$ cat config.mk
export PLATFORM = asap7
export DESIGN_NAME = multi_cycle_controller
export DESIGN_NICKNAME = d
export VERILOG_FILES = /design/src/rtl/mc_ctrl_defs.sv /design/src/rtl/instr_class_decode.sv /design/src/rtl/multi_cycle_controller.sv
export SDC_FILE = /design/constraint.sdc
export NUM_CORES = 1
export LEC_CHECK = 0
export BUFFER_PORTS_ARGS = -buffer_cell BUFx2_ASAP7_75t_R
export CAP_MARGIN = 20
export CORE_UTILIZATION = 49
export CORNER = BC
export DETAILED_ROUTE_END_ITERATION = 8
export PLACE_DENSITY = 0.93
export RECOVER_POWER = 50
export SYNTH_ARGS = -nofsm -noshare
export SYNTH_HDL_FRONTEND = slang
export SYNTH_SLANG_ARGS = --single-unit
export TNS_END_PERCENT = 1
$ cat constraint.sdc
# times in ps, capacitances in fF
create_clock -name clk -period 440 [get_ports clk]
set_input_delay 88 -clock clk [delete_from_list [all_inputs] [get_ports clk]]
set_output_delay 88 -clock clk [all_outputs]
set_load 3 [all_outputs]
$ cat src/rtl/mc_ctrl_defs.sv
// Shared definitions for the multi-cycle MIPS control FSM: state codes, opcodes,
// ALU operation codes and datapath mux selects.
package mc_ctrl_defs;

    typedef enum logic [2:0] {
        StIf  = 3'd0,
        StId  = 3'd1,
        StEx  = 3'd2,
        StMem = 3'd3,
        StWb  = 3'd4
    } state_e;

    typedef enum logic [3:0] {
        ClsJump,
        ClsJumpLink,
        ClsJreg,
        ClsJregLink,
        ClsBranch,
        ClsLoad,
        ClsStore,
        ClsRtype,
        ClsItype,
        ClsUndef
    } instr_class_e;

    localparam logic [5:0] OpRtype = 6'd0;
    localparam logic [5:0] OpJ     = 6'd2;
    localparam logic [5:0] OpJal   = 6'd3;
    localparam logic [5:0] OpBeq   = 6'd4;
    localparam logic [5:0] OpAddi  = 6'd8;
    localparam logic [5:0] OpAddiu = 6'd9;
    localparam logic [5:0] OpSlti  = 6'd10;
    localparam logic [5:0] OpAndi  = 6'd12;
    localparam logic [5:0] OpLui   = 6'd15;
    localparam logic [5:0] OpLw    = 6'd35;
    localparam logic [5:0] OpSw    = 6'd43;

    localparam logic [5:0] FnSll  = 6'd0;
    localparam logic [5:0] FnSrl  = 6'd2;
    localparam logic [5:0] FnSra  = 6'd3;
    localparam logic [5:0] FnJr   = 6'd8;
    localparam logic [5:0] FnJalr = 6'd9;

    localparam logic [3:0] AluAdd   = 4'd0;
    localparam logic [3:0] AluSub   = 4'd1;
    localparam logic [3:0] AluRtype = 4'd2;
    localparam logic [3:0] AluAnd   = 4'd3;
    localparam logic [3:0] AluSlt   = 4'd4;

    localparam logic [1:0] MemtoRegAluOut = 2'd0;
    localparam logic [1:0] MemtoRegMdr    = 2'd1;
    localparam logic [1:0] MemtoRegPc     = 2'd2;

    localparam logic [1:0] RegDstRt = 2'd0;
    localparam logic [1:0] RegDstRd = 2'd1;
    localparam logic [1:0] RegDstRa = 2'd2;

    localparam logic [1:0] SrcAPc    = 2'd0;
    localparam logic [1:0] SrcAReg   = 2'd1;
    localparam logic [1:0] SrcAShamt = 2'd2;

    localparam logic [1:0] SrcBReg    = 2'd0;
    localparam logic [1:0] SrcBFour   = 2'd1;
    localparam logic [1:0] SrcBImm    = 2'd2;
    localparam logic [1:0] SrcBImmSl2 = 2'd3;

    localparam logic [1:0] PcSrcAlu    = 2'd0;
    localparam logic [1:0] PcSrcAluOut = 2'd1;
    localparam logic [1:0] PcSrcJump   = 2'd2;
    localparam logic [1:0] PcSrcRs     = 2'd3;

    // Shift-by-immediate R-types take shamt rather than rs on the A port.
    function automatic logic is_shamt_shift(input logic [5:0] funct);
        return (funct == FnSll) || (funct == FnSrl) || (funct == FnSra);
    endfunction

endpackage

$ cat src/rtl/instr_class_decode.sv
// Combinational instruction classifier: maps OpCode/Funct onto the class the
// control FSM keys its transitions and outputs on.
module instr_class_decode
    import mc_ctrl_defs::*;
(
    input  logic [5:0]   opcode,
    input  logic [5:0]   funct,
    output instr_class_e iclass
);

    always_comb begin
        iclass = ClsUndef;
        case (opcode)
            OpRtype: begin
                if (funct == FnJr)        iclass = ClsJreg;
                else if (funct == FnJalr) iclass = ClsJregLink;
                else                      iclass = ClsRtype;
            end
            OpJ:                                        iclass = ClsJump;
            OpJal:                                      iclass = ClsJumpLink;
            OpBeq:                                      iclass = ClsBranch;
            OpLw:                                       iclass = ClsLoad;
            OpSw:                                       iclass = ClsStore;
            OpAddi, OpAddiu, OpSlti, OpAndi, OpLui:     iclass = ClsItype;
            default:                                    iclass = ClsUndef;
        endcase
    end

endmodule

$ cat src/rtl/multi_cycle_controller.sv
// Main control FSM of the multi-cycle MIPS datapath (IF/ID/EX/MEM/WB). Outputs are
// decoded from the current state and instruction class, and forced low in reset.
module multi_cycle_controller
    import mc_ctrl_defs::*;
(
    input  logic       clk,
    input  logic       reset,
    input  logic [5:0] OpCode,
    input  logic [5:0] Funct,
    output logic       PCWrite,
    output logic       PCWriteCond,
    output logic       IorD,
    output logic       MemRead,
    output logic       MemWrite,
    output logic       IRWrite,
    output logic       RegWrite,
    output logic       ExtOp,
    output logic       LuiOp,
    output logic [1:0] MemtoReg,
    output logic [1:0] RegDst,
    output logic [1:0] ALUSrcA,
    output logic [1:0] ALUSrcB,
    output logic [1:0] PCSource,
    output logic [3:0] ALUOp,
    output logic [2:0] State
);

    state_e       state_q, state_d;
    instr_class_e iclass;

    instr_class_decode u_decode (
        .opcode (OpCode),
        .funct  (Funct),
        .iclass (iclass)
    );

    always_ff @(posedge clk or negedge reset) begin
        if (!reset) state_q <= StIf;
        else        state_q <= state_d;
    end

    assign State = state_q;

    always_comb begin
        state_d     = StIf;
        PCWrite     = 1'b0;
        PCWriteCond = 1'b0;
        IorD        = 1'b0;
        MemRead     = 1'b0;
        MemWrite    = 1'b0;
        IRWrite     = 1'b0;
        RegWrite    = 1'b0;
        ExtOp       = 1'b0;
        LuiOp       = 1'b0;
        MemtoReg    = MemtoRegAluOut;
        RegDst      = RegDstRt;
        ALUSrcA     = SrcAPc;
        ALUSrcB     = SrcBReg;
        PCSource    = PcSrcAlu;
        ALUOp       = AluAdd;

        case (state_q)
            StIf: begin
                MemRead = 1'b1;
                IRWrite = 1'b1;
                ALUSrcB = SrcBFour;
                PCWrite = 1'b1;
                state_d = StId;
            end
            StId: begin
                // Branch target is computed speculatively into ALUOut.
                ALUSrcB = SrcBImmSl2;
                ExtOp   = 1'b1;
                state_d = StEx;
                case (iclass)
                    ClsJump, ClsJumpLink: begin
                        PCWrite  = 1'b1;
                        PCSource = PcSrcJump;
                        state_d  = StIf;
                    end
                    ClsJreg, ClsJregLink: begin
                        PCWrite  = 1'b1;
                        PCSource = PcSrcRs;
                        state_d  = StIf;
                    end
                    ClsUndef: state_d = StIf;
                    default:  ;
                endcase
                // Link writes PC (already PC+4) on the same edge PC takes the target.
                if (iclass == ClsJumpLink || iclass == ClsJregLink) begin
                    RegWrite = 1'b1;
                    MemtoReg = MemtoRegPc;
                    RegDst   = (iclass == ClsJumpLink) ? RegDstRa : RegDstRd;
                end
            end
            StEx: begin
                case (iclass)
                    ClsBranch: begin
                        ALUSrcA     = SrcAReg;
                        ALUOp       = AluSub;
                        PCWriteCond = 1'b1;
                        PCSource    = PcSrcAluOut;
                    end
                    ClsLoad, ClsStore: begin
                        ALUSrcA = SrcAReg;
                        ALUSrcB = SrcBImm;
                        ExtOp   = 1'b1;
                        state_d = StMem;
                    end
                    ClsRtype: begin
                        ALUOp   = AluRtype;
                        ALUSrcA = is_shamt_shift(Funct) ? SrcAShamt : SrcAReg;
                        state_d = StWb;
                    end
                    ClsItype: begin
                        ALUSrcA = SrcAReg;
                        ALUSrcB = SrcBImm;
                        state_d = StWb;
                        case (OpCode)
                            OpSlti: begin
                                ALUOp = AluSlt;
                                ExtOp = 1'b1;
                            end
                            OpAndi:  ALUOp = AluAnd;
                            OpLui:   LuiOp = 1'b1;
                            default: ExtOp = 1'b1;
                        endcase
                    end
                    default: ;
                endcase
            end
            StMem: begin
                if (iclass == ClsLoad) begin
                    IorD    = 1'b1;
                    MemRead = 1'b1;
                    state_d = StWb;
                end else if (iclass == ClsStore) begin
                    IorD     = 1'b1;
                    MemWrite = 1'b1;
                end
            end
            StWb: begin
                RegWrite = 1'b1;
                MemtoReg = (iclass == ClsLoad) ? MemtoRegMdr : MemtoRegAluOut;
                RegDst   = (iclass == ClsRtype) ? RegDstRd : RegDstRt;
            end
            default: state_d = StIf;
        endcase

        // Asynchronous squash: no enable may survive the reset assertion edge.
        if (!reset) begin
            PCWrite     = 1'b0;
            PCWriteCond = 1'b0;
            IorD        = 1'b0;
            MemRead     = 1'b0;
            MemWrite    = 1'b0;
            IRWrite     = 1'b0;
            RegWrite    = 1'b0;
            ExtOp       = 1'b0;
            LuiOp       = 1'b0;
            MemtoReg    = 2'd0;
            RegDst      = 2'd0;
            ALUSrcA     = 2'd0;
            ALUSrcB     = 2'd0;
            PCSource    = 2'd0;
            ALUOp       = 4'd0;
        end
    end

endmodule

* Yosys cells after proc, flatten, opt, wreduce, memory -nomap -nowiden
Cells that the tools add are included.
** Storage, ports and cells
- Input bits :: 14
- Memories kept :: 0
- Logic and storage cells :: 105
- Latch bits :: 0
- Bits in read-only memories :: 0
- Memory bits (writable) :: 0
- Register bits after elaboration :: 3
** Cells by class
- Divide/modulo/power cells :: 0
- Add/subtract/negate cells :: 0
- Muxes and demuxes :: 60
- $lt $le $gt $ge :: 0
- Bitwise logic cells :: 0
- Reduce and logical (&&, ||, !) cells :: 17
- Equality and inequality tests :: 27
- Multipliers :: 0
- Shift operators :: 0
** Operator list (count)
- $eq 6x4->1 const B :: 7
- $pmux 4 s7 :: 1
- $mux 1 :: 27
- $eq 6x2->1 const B :: 4
- $mux 2 :: 12
- $pmux 2 s2 :: 5
- $eq 4x3->1 const B :: 4
- $eq 6x6->1 const B :: 2
- $logic_not 6->1 :: 2
- $pmux 3 s2 :: 2
- $pmux 3 s4 :: 1
- $pmux 1 s2 :: 5
- $reduce_or 2->1 :: 5
- $reduce_or 5->1 :: 2
- $mux 3 :: 3
- $pmux 3 s3 :: 1
- $eq 4x2->1 const B :: 2
- $eq 4x4->1 const B :: 2
- $mux 4 :: 2
- $reduce_or 4->1 :: 2
- $eq 3x2->1 const B :: 2
- $eq 6x3->1 const B :: 1
- $pmux 2 s3 :: 1
- $eq 4x1->1 const B :: 1
- other kinds (6) :: 8

* Longest topological paths before layout
- Depth in word-level cells :: 9
- Mapped depth :: 8
- Depth with buffers taken out :: 6

* Modules after synthesis
From an unflattened synthesis, not the netlist that was laid out.
** Second synthesis, totals
- Cell total of the unflattened synthesis :: 112
- Area, all modules :: 11.489 µm²
** By module, submodules not included
- multi_cycle_controller :: times used 1, sequential area each 1.137 µm², area an instance 8.529 µm², cells an instance 78
- instr_class_decode :: times used 1, sequential area each 0.000 µm², area an instance 2.960 µm², cells an instance 34

* Worst setup path before layout
OpenSTA, ideal clock, no wires.
- Kind :: input to output
- Start point :: in OpCode[3]
- End point :: out PCSource[0]
- Data arrival time :: 230.4 ps
- Stages :: 8
- Required time :: 352.0 ps
- Path slack :: 121.6 ps
- Path buffers :: 2
- Path through :: BUFx3 INVx2 AND4x2 NAND2x2 AND2x2 AND3x1 BUFx6f AO21x2
** On the way
- Cells in the longest elaborated chain, start to end :: 8
** RTL lines
- from (decl) :: line multi_cycle_controller.sv:8 : input logic [5:0] OpCode,
- $eq 6x4->1 :: line instr_class_decode.sv:13 : case (opcode)
- $reduce_or 5->1 :: line instr_class_decode.sv:13
- $pmux 4 s7 * :: line instr_class_decode.sv:13
- $eq 4x2->1 (tied with other cells) :: line multi_cycle_controller.sv:75 : case (iclass)
- $reduce_or 2->1
- $pmux 2 s2 :: line multi_cycle_controller.sv:75
- $pmux 2 s2 * :: line multi_cycle_controller.sv:62 : case (state_q)
- $mux 2 * :: line multi_cycle_controller.sv:151 : if (!reset) begin
- to (decl) :: line multi_cycle_controller.sv:23 : output logic [1:0] PCSource,
Every way passes the cells marked *; elsewhere a longest branch is shown, timed or not.

* Final worst setup path
- Start point :: in OpCode[2]
- End point :: out RegDst[1]
** On the way
- Cells in the longest elaborated chain, start to end :: 8
** RTL lines
- $eq 6x4->1 :: line instr_class_decode.sv:13
- $reduce_or 5->1 :: line instr_class_decode.sv:13
- $pmux 4 s7 * :: line instr_class_decode.sv:13
- $eq 4x1->1 or $eq 4x2->1 (tied branches) :: line multi_cycle_controller.sv:90, multi_cycle_controller.sv:93
- $mux 2 or $logic_or 1x1->1 (tied branches) :: line multi_cycle_controller.sv:93, multi_cycle_controller.sv:90
- $mux 2 * :: line multi_cycle_controller.sv:90 : if (iclass == ClsJumpLink || iclass == ClsJregLink) begin
- $pmux 2 s2 * :: line multi_cycle_controller.sv:62
- $mux 2 * :: line multi_cycle_controller.sv:151
- to (decl) :: line multi_cycle_controller.sv:20 : output logic [1:0] RegDst,
Marks and branches as above.

==> qor.yml <==
maxSlewHeadroom_pct: 84.56
startpoint_type: "primary input"
ys.flop_type: "DFFASRHQNx1"
final.period_utilization_pct: 81.37
die_w_um: 6.829
yosysWarningCount: 1
finalCriticalPeriod_ps: 358.0
critPathMaxStageDelay_ps: 31
max-vdd-ir-drop_uv: 2579
ys_ff_latch: 3
p_leak_nw: 8.953
crit_buf_inv: 3
synth-seq-area-share_pct: 9.949
post-dp-hpwl_um: 236.9
drt_iter0_drc: 36
numCtsBuffers: 3
rows: 17
top_usage_layer: "M3"
synthAdderAreaFrac_pct: 0
layout-drive-gt1-share_pct: 46.90
portBuffers: 38
async_flop_share_pct: 100.0
clock_skew_ps: 0.9167
nets: 160
crit_arrival_ps: 270
vias: 1153
path_class: "in -> out"
groute.layer.m3.usage_pct: 15.67
ctsResizeCount: 0
synth-simple-area-share_pct: 41.20
grt_usage_pct: 7.468
tightest_slew_ps: 49.41
clockRootBuffer: "BUFx2"
max-cap-violations: 0
synth_xor_area_share_pct: 2.806
hold_buffers: 0
totalNegativeSetupSlack_ps: 0
die-area_um2: 46.64
crit_fanout: 12
die_height_um: 6.829
synth_cell_types: 33
cp.required_ps: 352
wl_per_cell_um: 1.570
hold_viol_final: 0
hold_path.class: "in -> async"
gp_congestion: 0.4906
gr-usage-m2_pct: 15.16
clk_pin_slew_ps: 7
r2r_setup_slack_ps: 294
outcome: "completed"
n_antenna_cell: 0
cp_top_family: "simple AND/OR/NAND/NOR gates"
max_freq_ghz: 2.793
worstSetupStartpoint: "OpCode[2]"
cp.depth: 8
setup_viol: 0
largest_reg_flops: 3
drc: 0
r2r_start: "State[0]$_DFF_PN0_"
critPathCaptureType: "primary output"
postSynthAreaPerCell_um2: 0.1030
grt_pass1_wl_um: 448
r2r_end: "State[1]$_DFF_PN0_"
endpoint: "RegDst[1]"
rsz0062_at_grt: "no"
slowest_stage: "AND4x1"
synth_comb_area_leader: "simple AND/OR/NAND/NOR gates"
clkLatencyLatePin_ps: 25
postCtsSetupBuffers: 0
clockBufferDepth: 2
stdcell_area_um2: 14.45
vias_per_cell: 6.441
wl_um: 281
final_max_slew_viol_count: 0
crit_chain: "BUFx2, INVx1, AND4x1, NAND2x2, AND2x2, AND3x1, AND3x2, BUFx2"
netlist_area_um2: 11.43
cts_sinks: 3
grt_overflow: 0
ios: 40
core_um2: 21.81
grt_start_max_net_pins: 13
dpl_cell_area_um2: 14.20
synth_compound_area_share_pct: 30.99
syn_to_final_growth_pct: 26.40
grt_pass1_vias: 1090
ant_nets: 0
cts_tree: "built"
initial_utilization_pct: 52.41
firstDrtPassIters: 2
h-tree-depth: 1
netlist_instances: 111
power_density_nw_per_um2: 6330
r2r_cells: 3
use_m4_pct: 1.811
crit_top_cell: "BUFx2"
-- layer usage --
metal	up-vias	wire [um]
M1	459	-
M2	587	89
M3	87	137
M4	20	33
M5	0	20
M6	0	0
M7	-	0
-- cell type report --
type	instances	area [um^2]
sequential	3	1.137
multi-input combinational	84	8.544
clock buffer	4	0.2916
tap	34	0.9914
inverter	12	0.5395
fill	138	7.363
tie	4	0.1750
timing repair buffer	38	2.770
-- cell usage after synthesis (all sizes together) (2+ instances only) --
master	number	area share, %
OAI21	3	3.1
AND5	2	2.0
AO32	3	3.1
AO21	15	12
BUF	10	9.4
AND2	10	7.7
OR3	4	3.1
NOR2	4	3.1
AND4	6	5.5
NAND2	5	4.3
OA211	3	3.1
INV	12	4.8
DFFASRHQN	3	9.9
AND3	18	14
AOI21	2	2.0
-- report_power, final --
part | total [mW] | internal [mW] | leakage, nW | switching [mW]
Clock | 0.0172 | 0.0118 | 0.174 | 0.00537
Sequential | 0.0162 | 0.0112 | 0.320 | 0.00502
Combinational | 0.0580 | 0.0266 | 8.46 | 0.0314
-- how the worst min path moves through the flow --
stage	to	slack, ps	depth (start not counted)
after floorplan	State[1]$_DFF_PN0_	59	2
after global placement	State[0]$_DFF_PN0_	64	1
after detailed placement	State[0]$_DFF_PN0_	64	1
after CTS	State[2]$_DFF_PN0_	63	1
after global routing	State[1]$_DFF_PN0_	63	1
final	State[2]$_DFF_PN0_	63	1
-- layout by cell type (no fill, tap or decap), types with 2 or more instances in the layout --
cell          n
AO32x1        3
AND2x2       10
AND3x1       17
AND4x1        6
AO21x1       11
TIEHIx1       3
AO21x2        4
NAND2x1       4
OA211x2       3
OAI21x1       3
INVx1        11
OR3x1         4
DFFASRHQNx1   3
BUFx2        42
AND5x1        2
NOR2x1        4
AOI21x1       2
-- worst register-to-register path: stages, from the launching register on --
cell	delay (ps)
DFFASRHQNx1	57
INVx1	28
AND3x1	27
AO32x1	20
-- logic make-up after synthesis --
family | after synthesis
buffers and inverters | 22
flip-flops | 3
AND/OR/NAND/NOR | 51
other | 2
XOR/XNOR | 2
AO/OA/AOI/OAI | 31
-- through the flow --
| stage | power, mW | hold slack (ps) | instances | setup WS [ps] | util (%) |
|---|---|---|---|---|---|
| finish | 0.09146 | 62.61 | 179 | 81.97 | 66.24 |
| global route | 0.09449 | 62.62 | 179 | 75.85 | 66.24 |
| CTS | 0.09205 | 62.66 | 179 | 90.97 | 66.44 |
| detailed placement | 0.07462 | 64.44 | 175 | 91.27 | 65.11 |
| global placement | 0.07358 | 64.03 | 175 | 94.59 | 65.11 |
| floorplan | 0.06597 | 58.91 | 113 | 121.6 | - |
Note: power is estimated with default switching activity, not from simulation.
